[src/rtl/cacheline_adaptor_pkg.sv]
// Shared types and constants for the cache-line / memory-burst adaptor.
package cacheline_adaptor_types;

  localparam int unsigned S_BEAT    = 64;
  localparam int unsigned NUM_BEATS = 4;

  typedef enum logic [1:0] {
    IDLE,
    READ,
    WRITE,
    DONE
  } state_t;

endpackage

[src/rtl/cacheline_adaptor.sv]
// Cacheline adaptor: turns one cache-line read/write request into a
// four-beat memory burst and returns a single-cycle completion pulse.
module cacheline_adaptor
  import cacheline_adaptor_types::*;
#(
  parameter int unsigned s_line    = 256,
  parameter int unsigned s_beat    = S_BEAT,
  parameter int unsigned num_beats = s_line / s_beat
) (
  input  logic              clk,
  input  logic              rst_n,
  input  logic [31:0]       address_i,
  input  logic              read_i,
  input  logic              write_i,
  input  logic [s_line-1:0] line_i,
  output logic [s_line-1:0] line_o,
  output logic              resp_o,
  output logic [31:0]       address_o,
  output logic              read_o,
  output logic              write_o,
  output logic [s_beat-1:0] burst_o,
  input  logic [s_beat-1:0] burst_i,
  input  logic              resp_i
);

  localparam int unsigned CNT_W = $clog2(num_beats);
  localparam int unsigned OFF_W = $clog2(s_line / 8);

  state_t             state;
  state_t             next_state;
  logic [CNT_W-1:0]   cnt;
  logic [s_line-1:0]  wline;
  logic               last_beat;
  logic [OFF_W-1:0]   unused_offset;

  // Byte offset within the line is dropped by the line-aligned address.
  assign unused_offset = address_i[OFF_W-1:0];
  assign last_beat     = resp_i && (cnt == CNT_W'(num_beats - 1));

  // Write beat presented to memory is the latched word selected by the counter.
  assign burst_o = wline[cnt*s_beat +: s_beat];

  // State register.
  always_ff @(posedge clk or negedge rst_n) begin
    if (!rst_n) state <= IDLE;
    else        state <= next_state;
  end

  // Next-state logic; write takes priority over read when both are pending.
  always_comb begin
    next_state = state;
    unique case (state)
      IDLE: begin
        if (write_i)     next_state = WRITE;
        else if (read_i) next_state = READ;
      end
      READ, WRITE: begin
        if (last_beat) next_state = DONE;
      end
      DONE:    next_state = IDLE;
      default: next_state = IDLE;
    endcase
  end

  // Control outputs registered from next_state so they line up with the state.
  always_ff @(posedge clk or negedge rst_n) begin
    if (!rst_n) begin
      read_o  <= 1'b0;
      write_o <= 1'b0;
      resp_o  <= 1'b0;
    end else begin
      read_o  <= (next_state == READ);
      write_o <= (next_state == WRITE);
      resp_o  <= (next_state == DONE);
    end
  end

  // Datapath: request latching, beat counting and read-line assembly.
  always_ff @(posedge clk or negedge rst_n) begin
    if (!rst_n) begin
      cnt       <= '0;
      wline     <= '0;
      address_o <= '0;
      line_o    <= '0;
    end else begin
      unique case (state)
        IDLE: begin
          cnt <= '0;
          if (write_i) begin
            wline     <= line_i;
            address_o <= {address_i[31:OFF_W], {OFF_W{1'b0}}};
          end else if (read_i) begin
            address_o <= {address_i[31:OFF_W], {OFF_W{1'b0}}};
          end
        end
        READ: begin
          if (resp_i) begin
            line_o[cnt*s_beat +: s_beat] <= burst_i;
            cnt                          <= cnt + CNT_W'(1);
          end
        end
        WRITE: begin
          if (resp_i) cnt <= cnt + CNT_W'(1);
        end
        default: ;
      endcase
    end
  end

endmodule

[config.mk]
export PLATFORM = asap7
export DESIGN_NAME = cacheline_adaptor
export DESIGN_NICKNAME = d
export VERILOG_FILES = /design/src/rtl/cacheline_adaptor_pkg.sv /design/src/rtl/cacheline_adaptor.sv
export SDC_FILE = /design/constraint.sdc
export NUM_CORES = 1
export LEC_CHECK = 0
export BUFFER_PORTS_ARGS = -buffer_cell BUFx2_ASAP7_75t_R
export CORE_MARGIN = 2
export CORE_UTILIZATION = 50
export CORNER = BC
export CTS_CLUSTER_DIAMETER = 25
export CTS_CLUSTER_SIZE = 12
export DETAILED_ROUTE_END_ITERATION = 16
export HOLD_SLACK_MARGIN = 8.0
export PLACE_DENSITY = 0.85
export SYNTH_ARGS = -nofsm -noshare
export SYNTH_HDL_FRONTEND = slang
export SYNTH_SLANG_ARGS = --single-unit
export TNS_END_PERCENT = 1
[constraint.sdc]
# times in ps, capacitances in fF
create_clock -name clk -period 550 [get_ports clk]
set_clock_uncertainty 20 [all_clocks]
set_input_delay 55 -clock clk [delete_from_list [all_inputs] [get_ports clk]]
set_output_delay 55 -clock clk [all_outputs]
set_load 5 [all_outputs]
==> results of run 1 <==
-- stage by stage --
step | total power [W] | instances | instance area [µm²]
final | 0.00998 | 5244 | 552
after global routing | 0.0101 | 5244 | 552
after CTS | 0.00927 | 4703 | 513
after detailed placement | 0.00735 | 3864 | 439
after global placement | 0.00730 | 3864 | 439
after floorplan | 0.00633 | 3048 | 389
-- power breakdown --
part | total, W | leakage, nW | internal [W] | switching [W]
sequential | 0.00319 | 63.8 | 0.00254 | 0.000644
clock | 0.00144 | 16.5 | 0.000842 | 0.000598
combinational | 0.00536 | 188 | 0.00245 | 0.00291
-- worst reg2reg max path: stages (launching register included) --
cell and delay, ps:
DFFASRHQNx1 71, AND3x4 62, BUFx6f 126, NOR2x1 58, AO21x1 17, BUFx2 16
-- logic make-up after synthesis --
family	Yosys count	share of synthesized area, %
AOI/OAI and AO/OA	742	18.9
xor gates and xnor gates	1	0.0439
buffers and inverters	527	8.00
DFF	546	56.7
other	2	0.0240
and+or+nand+nor	681	16.3
-- layout make-up --
cell class                      count  area, µm²
Sequential cell                   546        207
Fill cell                        2031        168
Timing Repair Buffer             2062        152
Multi-Input combinational cell   1424        130
Tie cell                          551       24.1
Clock buffer                       53       16.3
Inverter                          359       15.8
Tap cell                          248       7.23
Clock inverter                      1      0.102
-- state kept, by name, indices dropped and copies added (netlist names) --
name / cells
address_o: 27
cnt: 2
line_o: 256
read_o: 1
resp_o: 1
state: 2
wline: 256
write_o: 1
-- routing by layer --
| metal | up-vias | GRT usage (%) | part of all wire [%] |
|---|---|---|---|
| M1 | 12234 | - | - |
| M2 | 19104 | 30.5 | 23 |
| M3 | 6097 | 29.5 | 47 |
| M4 | 1049 | 7.98 | 22 |
| M5 | 66 | 4.75 | 7.3 |
| M6 | 10 | 0.0501 | 0.34 |
| M7 | - | 0.0115 | 0.058 |
-- worst paths after layout --
path | slack (ps) | cells past startpoint | end | from
worst min register to register | 28 | 2 | line_o[214] | line_o[214]
worst min-delay path | 9 | 5 | wline[58] | line_i[58]
worst max register to register | 166 | 5 | wline[80] | state[1]
worst max-delay path | 74 | 4 | burst_o[16] | cnt[0]
max in group asynchronous | 405 | 5 | wline[18] | rst_n
min in group asynchronous | 22 | 5 | line_o[250] | rst_n
-- cell usage in the layout, fill, tap and decap left out, drive strengths merged, types with 64 or more instances in the layout --
cell type     n
BUF        2115
AO21        602
DFFASRHQN   546
TIEHI       546
NOR2        476
INV         360
NAND2        68
OA211        67
OAI21        65
AND2         64
OR2          64
-- repair_timing --
item                                   4_1_cts  5_1_grt
setup buffers                                0        0
hold buffers                               785      540
endpoints found under the hold margin      648      422
==> flow_metrics.tcl, run 1 <==
set metrics [dict create \
    worstPathArrival_ps 401 \
    grt_max_degree 116 \
    start_kind "flop" \
    final_hold_viol_count 0 \
    num_rows 99 \
    die_area_um2 963 \
    n_antenna_cell 0 \
    portBuffers 701 \
    vias 38560 \
    critPathMaxFanout 115 \
    wl_per_cell_um 2.95 \
    min_period_over_period_pct 86.6 \
    clk_latency_ps 74 \
    fin_crit_ps 476 \
    wl_m3_mm 7.34 \
    synth.distinct_cells 23 \
    slew_headroom_pct -15.1 \
    ant_nets 0 \
    netlist_top_cells_count "AO21x1 (587), DFFASRHQNx1 (546), NOR2x1 (476), INVx1 (355), BUFx2 (110)" \
    worstMarginPinSlew_ps 368 \
    place_ws_ps 208 \
    vias_per_cell 7.35 \
    path_buf_inv 2 \
    initial_utilization_pct 50.7 \
    ys.flop_type "DFFASRHQNx1" \
    fin_tns_setup_ps 0 \
    drv_slew 78 \
    fmax_ghz 2.10 \
    io_pins 712 \
    cts_root_buf "BUFx8" \
    ys_ff_latch 546 \
    cts_tree "done" \
    p_leak_nw 268 \
    synth_area_leader_cell "DFFASRHQNx1" \
    dp_hpwl_mm 7.16 \
    seq_area_frac_synth_pct 56.7 \
    netlist_area_um2 365 \
    place.gp.congestion 0.569 \
    m4_length_mm 3.39 \
    grt_pass1_wl_mm 18.0 \
    avgSynthCellArea_um2 0.146 \
    grt_usage_pct 14.7 \
    crit_family "compound AO/OA/AOI/OAI gates" \
    final_nets 5352 \
    netlist_instances 2499 \
    finalWorstSetupSlack_ps 73.8 \
    htree_levels 2 \
    peakVddDrop_mv 11.3 \
    whs_ps 8.55 \
    outcome "finished with violations" \
    async_reset_ff_share_pct 100 \
    grt_overflow 0 \
    first_iter_violations 1443 \
    coreArea_um2 720 \
    rsz0062_at_grt "no" \
    crit_type "reg2out" \
    area_growth_pct 51.2 \
    drt-m2-wl_mm 3.56 \
    critPathMaxStageDelay_ps 74 \
    worst_setup_path_end_kind "output pin" \
    hold_path.class "in2reg" \
    power_density_nw_per_um2 18100 \
    drive_gt1_share_pct 46.9 \
    drt_wl_total_mm 15.5 \
    clk_path_buf_depth 3 \
    violations "slew limit" \
    cts_inserted_buffers 51 \
    drv_cap 0 \
    setup_viol 0 \
    yosysWarnings 1 \
    synth_top_area_share_pct 56.7 \
    clock-sinks 546 \
    fp.dieW_um 31.0 \
    first_global_vias 29722 \
    drcViolationCount 0 \
    dr.pass1.iters 5 \
    cts.reportedPaths.clkPinSlew_ps 10 \
    fin_util_pct 76.7 \
    worstPathRequired_ps 475 \
    crit_chain "BUFx6f -> OA211x2 -> AO21x1 -> BUFx2" \
    synth.area.top_cells "DFFASRHQNx1 (57%), AO21x1 (14%), NOR2x1 (11%)" \
    cpMaxStageDelayCell "OA211x2" \
    die_h_um 31.0 \
    synth_most_common_cell "AO21x1" \
]
(Power assumes the default switching activity.)
==> inputs of run 2 (changes only) <==
--- a/config.mk
+++ b/config.mk
@@ -7,13 +7,14 @@
 export LEC_CHECK = 0
 export BUFFER_PORTS_ARGS = -buffer_cell BUFx2_ASAP7_75t_R
 export CORE_MARGIN = 2
-export CORE_UTILIZATION = 50
+export CORE_UTILIZATION = 49
 export CORNER = BC
 export CTS_CLUSTER_DIAMETER = 25
 export CTS_CLUSTER_SIZE = 12
 export DETAILED_ROUTE_END_ITERATION = 16
 export HOLD_SLACK_MARGIN = 8.0
-export PLACE_DENSITY = 0.85
+export PLACE_DENSITY = 0.87
+export SKIP_CTS_REPAIR_TIMING = 1
 export SYNTH_ARGS = -nofsm -noshare
 export SYNTH_HDL_FRONTEND = slang
 export SYNTH_SLANG_ARGS = --single-unit
==> constraint.sdc (replaced) <==
# times in ps, capacitances in fF
create_clock -name clk -period 410 [get_ports clk]
set_clock_uncertainty 20 [all_clocks]
set_input_delay 41 -clock clk [delete_from_list [all_inputs] [get_ports clk]]
set_output_delay 41 -clock clk [all_outputs]
set_load 5 [all_outputs]
==> flow_metrics.tcl, run 2 (synthesis results as in run 1) <==
set metrics [dict create \
    rsz0062_at_grt "no" \
    fin_tns_setup_ps 0 \
    wl_per_cell_um 2.67 \
    setup_viol 0 \
    grt_max_degree 82 \
    r2r-start "state[1]" \
    power_density_nw_per_um2 24800 \
    die_area_um2 980 \
    min_period_over_period_pct 92.7 \
    grt_overflow 0 \
    critical_path.startpoint "cnt[0]" \
    cts_root_buf "BUFx8" \
    finalWorstSetupSlack_ps 29.9 \
    die_h_um 31.3 \
    first_global_vias 24216 \
    place_ws_ps 128 \
    first_iter_violations 1073 \
    place.gp.congestion 0.579 \
    worst_setup_path_end_kind "output pin" \
    worstMarginPinSlew_ps 260 \
    ff2ff_path_depth 5 \
    layout_common_cells "BUFx2 (1,490), AO21x1 (587), DFFASRHQNx1 (546), TIEHIx1 (546), NOR2x1 (476)" \
    worstPathArrival_ps 319 \
    grt_usage_pct 11.4 \
    outcome "finished with violations" \
    peakVddDrop_mv 12.9 \
    initial_utilization_pct 49.7 \
    drive_gt1_share_pct 40.7 \
    drt_wl_total_mm 12.6 \
    drv_cap 0 \
    vias 32873 \
    nFillCells 2511 \
    area_growth_pct 40.9 \
    drv_slew 0 \
    clk_latency_ps 74 \
    fin_crit_ps 380 \
    p_leak_nw 246 \
    hold_path.class "in2reg" \
    cts_inserted_buffers 51 \
    dr.pass1.iters 6 \
    worstPathRequired_ps 349 \
    n_antenna_cell 0 \
    cts_tree "done" \
    largest_registers "line_o x256, wline x256, address_o x27" \
    coreArea_um2 735 \
    violations "hold timing" \
    clk_path_buf_depth 3 \
    vias_per_cell 6.95 \
    final_cells 4728 \
    htree_levels 2 \
    dp_hpwl_mm 7.35 \
    fp.dieW_um 31.3 \
    ant_nets 0 \
    hold_depth 2 \
    critPathMaxFanout 44 \
    slew_headroom_pct 18.7 \
    portBuffers 701 \
    dpl.cell_count 3884 \
    num_rows 100 \
    cts.reportedPaths.clkPinSlew_ps 11 \
    drcViolationCount 0 \
    final_hold_viol_count 521 \
    crit_type "reg2out" \
    grt_pass1_wl_mm 14.2 \
    io_pins 712 \
    final_common_cell "BUFx2" \
    final_nets 4833 \
    hold_start "line_i[161]" \
    fmax_ghz 2.63 \
    start_kind "flop" \
    clock-sinks 546 \
    whs_ps -39.1 \
]
## run 2: changes by cell type in the layout (fill, tap and decap cells not counted)
cell / before / now
BUFx8: 7 / 6
BUFx6f: 15 / 22
BUFx3: 20 / 30
BUFx2: 2024 / 1490
BUFx16f: 49 / 48
## run 2: worst max-delay path, cell delays in order, from the launching register on
cell,delay [ps]
DFFASRHQNx1,61
BUFx6f,25
BUFx3,42
NAND2x1,14
OA211x2,32
AO21x1,18
BUFx2,21
## run 2: final cells by class
cell class,instances,area [µm²],area share [%]
Clock inverter,1,0.102,0.0198
Sequential cell,546,207,40.2
Clock buffer,53,16.3,3.16
Tie cell,551,24.1,4.68
Multi-Input combinational cell,1424,130,25.2
Timing Repair Buffer,1543,115,22.3
Tap cell,251,7.32,1.42
Inverter,359,15.8,3.07
## run 2: routing by layer
layer  GRT usage [%]  wire length (µm)  vias to the layer above  share of wire, %
M1                 -                 -                    11196                 -
M2              24.7              3230                    16846                26
M3              20.9              6000                     4202                48
M4              7.13              2610                      611                21
M5              4.36               761                       18               6.0
M6                 0                 5                        0             0.040
M7                 0                 0                        -                 0
## run 2: per-stage QoR
stage / utilization (%) / cell area (µm²) / total power (W) / hold WS (ps)
final: 70.1 / 515 / 0.0128 / -39.1
after global routing: 70.1 / 515 / 0.0130 / -44.8
after CTS: 62.2 / 457 / 0.0117 / -53.9
after detailed placement: 60.0 / 441 / 0.00986 / 27.9
after global placement: 60.0 / 441 / 0.00978 / 27.6
after floorplan: - / 389 / 0.00849 / 4.10
## run 2: worst paths after layout
check	endpoint	slack (ps)
max	burst_o[56]	30
min	wline[161]	-39
max reg2reg	line_o[195]	84
min reg2reg	line_o[214]	29
max in group asynchronous	line_o[4]	283
min in group asynchronous	line_o[54]	9
## run 2: where the power goes
group          leakage [nW]  switching, W  internal [W]
clock                  16.5      0.000775       0.00113
combinational           166       0.00362       0.00303
sequential             63.8      0.000805       0.00341
==> inputs of run 3 (changes only) <==
--- a/config.mk
+++ b/config.mk
@@ -5,9 +5,10 @@
 export SDC_FILE = /design/constraint.sdc
 export NUM_CORES = 1
 export LEC_CHECK = 0
+export ABC_AREA = 1
 export BUFFER_PORTS_ARGS = -buffer_cell BUFx2_ASAP7_75t_R
 export CORE_MARGIN = 2
-export CORE_UTILIZATION = 49
+export CORE_UTILIZATION = 50
 export CORNER = BC
 export CTS_CLUSTER_DIAMETER = 25
 export CTS_CLUSTER_SIZE = 12
==> flow_metrics.tcl, run 3 <==
set metrics [dict create \
    outcome "finished with violations" \
    violations "hold timing" \
    grt_usage_pct 12.1 \
    clk_latency_ps 78 \
    cp_num_cells 6 \
    cts_tree "done" \
    r2r_slack_ps 75 \
    synth_compound_area_share_pct 18.6 \
    ant_nets 0 \
    place_ws_ps 98.8 \
    power_density_nw_per_um2 24200 \
    layout_common_cells "BUFx2 (1,578), INVx1 (640), DFFASRHQNx1 (546), TIEHIx1 (546), NAND2x1 (350)" \
    cts_inserted_buffers 51 \
    synth.area.top_cells "DFFASRHQNx1 (49%), OA21x2 (7.7%), NOR3x1 (7.3%)" \
    seq_area_frac_synth_pct 49.0 \
    p_sw_w 0.00634 \
    p_leak_nw 276 \
    netlist_area_um2 422 \
    yosys.area_share.simple_pct 21.6 \
    worstMarginPinSlew_ps 261 \
    netlist_top_cells_count "INVx1 (642), DFFASRHQNx1 (546), NAND2x1 (351), OA21x2 (320), NOR2x1 (265)" \
    final_hold_viol_count 516 \
    clock-sinks 546 \
    cts_root_buf "BUFx8" \
    place.gp.congestion 0.607 \
    area_growth_pct 36.6 \
    combPwrFrac_pct 56.9 \
    async_reset_ff_share_pct 100 \
    critical_path.startpoint "cnt[1]" \
    yosysWarnings 1 \
    slew_headroom_pct 18.3 \
    design_area_um2 577 \
    setup_viol 0 \
    largest_registers "line_o x256, wline x256, address_o x27" \
    worstPathRequired_ps 349 \
    worst_setup_path_end_kind "output pin" \
    grt_max_degree 91 \
    finalWorstSetupSlack_ps 12.3 \
    grt_overflow 0 \
    first_global_vias 27197 \
    fin_crit_ps 398 \
    final_nets 5353 \
    worstPathArrival_ps 337 \
    synthAdderAreaFrac_pct 0 \
    drive_gt1_share_pct 40.7 \
    drt_wl_total_mm 14.8 \
    cpMaxStageDelayCell "DFFASRHQNx1" \
    place_area_um2 495 \
    synth_comb_area_leader "simple AND/OR/NAND/NOR gates" \
    coreArea_um2 838 \
    fmax_ghz 2.51 \
    synth_top_area_share_pct 49.0 \
    drcViolationCount 0 \
    start_kind "flop" \
    crit_family "buffers and inverters" \
    rsz0062_at_grt "no" \
    drv_cap 0 \
    fp.dieW_um 33.1 \
    finalPower_w 0.0139 \
    synth_area_leader_cell "DFFASRHQNx1" \
    swShare_pct 45.4 \
    peakVddDrop_mv 12.1 \
    clkPwrFrac_pct 14.1 \
    intPower_w 0.00761 \
    hold_depth 2 \
    avgSynthCellArea_um2 0.142 \
    final_common_cell "BUFx2" \
    ys.flop_type "DFFASRHQNx1" \
    min_period_over_period_pct 97.0 \
    initial_utilization_pct 50.4 \
    crit_type "reg2out" \
    clk_path_buf_depth 3 \
    synth-xor-area-share_pct 0 \
    htree_levels 2 \
    n_antenna_cell 0 \
    synth_most_common_cell "INVx1" \
    fin_util_pct 68.8 \
    hold_path.class "in2reg" \
    vias 37958 \
    first_iter_violations 1078 \
    r2r-end "line_o[171]" \
    critPathMaxStageDelay_ps 60 \
    ff2ff_path_depth 7 \
    grt_pass1_wl_mm 16.5 \
    cts.reportedPaths.clkPinSlew_ps 10 \
    seqPwrFrac_pct 29.0 \
    die_h_um 33.1 \
    die_area_um2 1090 \
    r2r-start "state[1]" \
    critPathMaxFanout 64 \
    io_pins 712 \
    crit_chain "INVx2 -> NOR2x2 -> BUFx6f -> AOI22x1 -> NAND2x1 -> BUFx2" \
    vias_per_cell 7.21 \
    ys_ff_latch 546 \
    endpoint "burst_o[35]" \
    drv_slew 0 \
    synth.distinct_cells 22 \
    fin_tns_setup_ps 0 \
    wl_per_cell_um 2.80 \
    num_rows 107 \
    path_buf_inv 3 \
    dp_hpwl_mm 8.43 \
    portBuffers 701 \
    netlist_instances 2964 \
    whs_ps -36.9 \
    dr.pass1.iters 4 \
]
## run 3: cell count changes after synthesis, moves of 27 or more
cell and change:
AOI22x1 +128, INVx1 +287, AND3x1 +62, OA211x2 -67, OAI21x1 -34, NOR3x1 +193
AND2x2 -62, AOI21x1 +200, NAND2x1 +283, OR2x2 -64, NOR2x1 -211, BUFx2 +27
AO21x1 -585, OA21x2 +312
## run 3: how the worst min path moves through the flow
stage,start,endpoint
floorplan,rst_n,address_o[10]
global placement,line_o[100],line_o[100]
detailed placement,line_o[100],line_o[100]
CTS,rst_n,line_o[137]
global route,line_i[125],wline[125]
finish,line_i[125],wline[125]
## run 3: stage by stage
| stage | instances | hold WS (ps) |
|---|---|---|
| floorplan | 3513 | 4.10 |
| global route | 5266 | -41.2 |
| global placement | 4327 | 25.5 |
| detailed placement | 4327 | 25.9 |
| CTS | 4382 | -55.6 |
| finish | 5266 | -36.9 |
## run 3: cells by family after synthesis
logic type,Yosys count
other cells,2
buf+inv,856
simple gates,879
flops,546
compound gates,681
## run 3: cell type report
cell class	count	area [µm²]
flip-flops and latches	546	207
inverters	648	28.6
repair buffers	1638	122
multi-input cells	1560	170
clock buffers	52	16.0
well taps	268	7.81
tie cells	551	24.1
fillers	3031	261
clock inverters	3	1.09
## run 3: worst reg2reg max path, stage delays in order (launching register included)
cell and delay (ps):
DFFASRHQNx1 62, INVx2 15, NOR2x2 13, NAND2x2 23, INVx6 31, BUFx6f 120, AOI21x1 29, NOR2x1 11
## run 3: per-layer routing
layer	wire length, µm	global-route usage, %
M2	3710	25.6
M3	7120	22.4
M4	2930	7.46
M5	990	4.52
M6	5	0
M7	17	0
## run 3: power groups by stage
stage	sequential (W)	clock (W)	combinational (W)
3_3_place_gp	0.00399	0	0.00683
5_1_grt	0.00407	0.00202	0.00815
3_5_place_dp	0.00401	0	0.00689
6_report	0.00404	0.00197	0.00793
2_1_floorplan	0.00394	0	0.00541
4_1_cts	0.00398	0.00194	0.00691
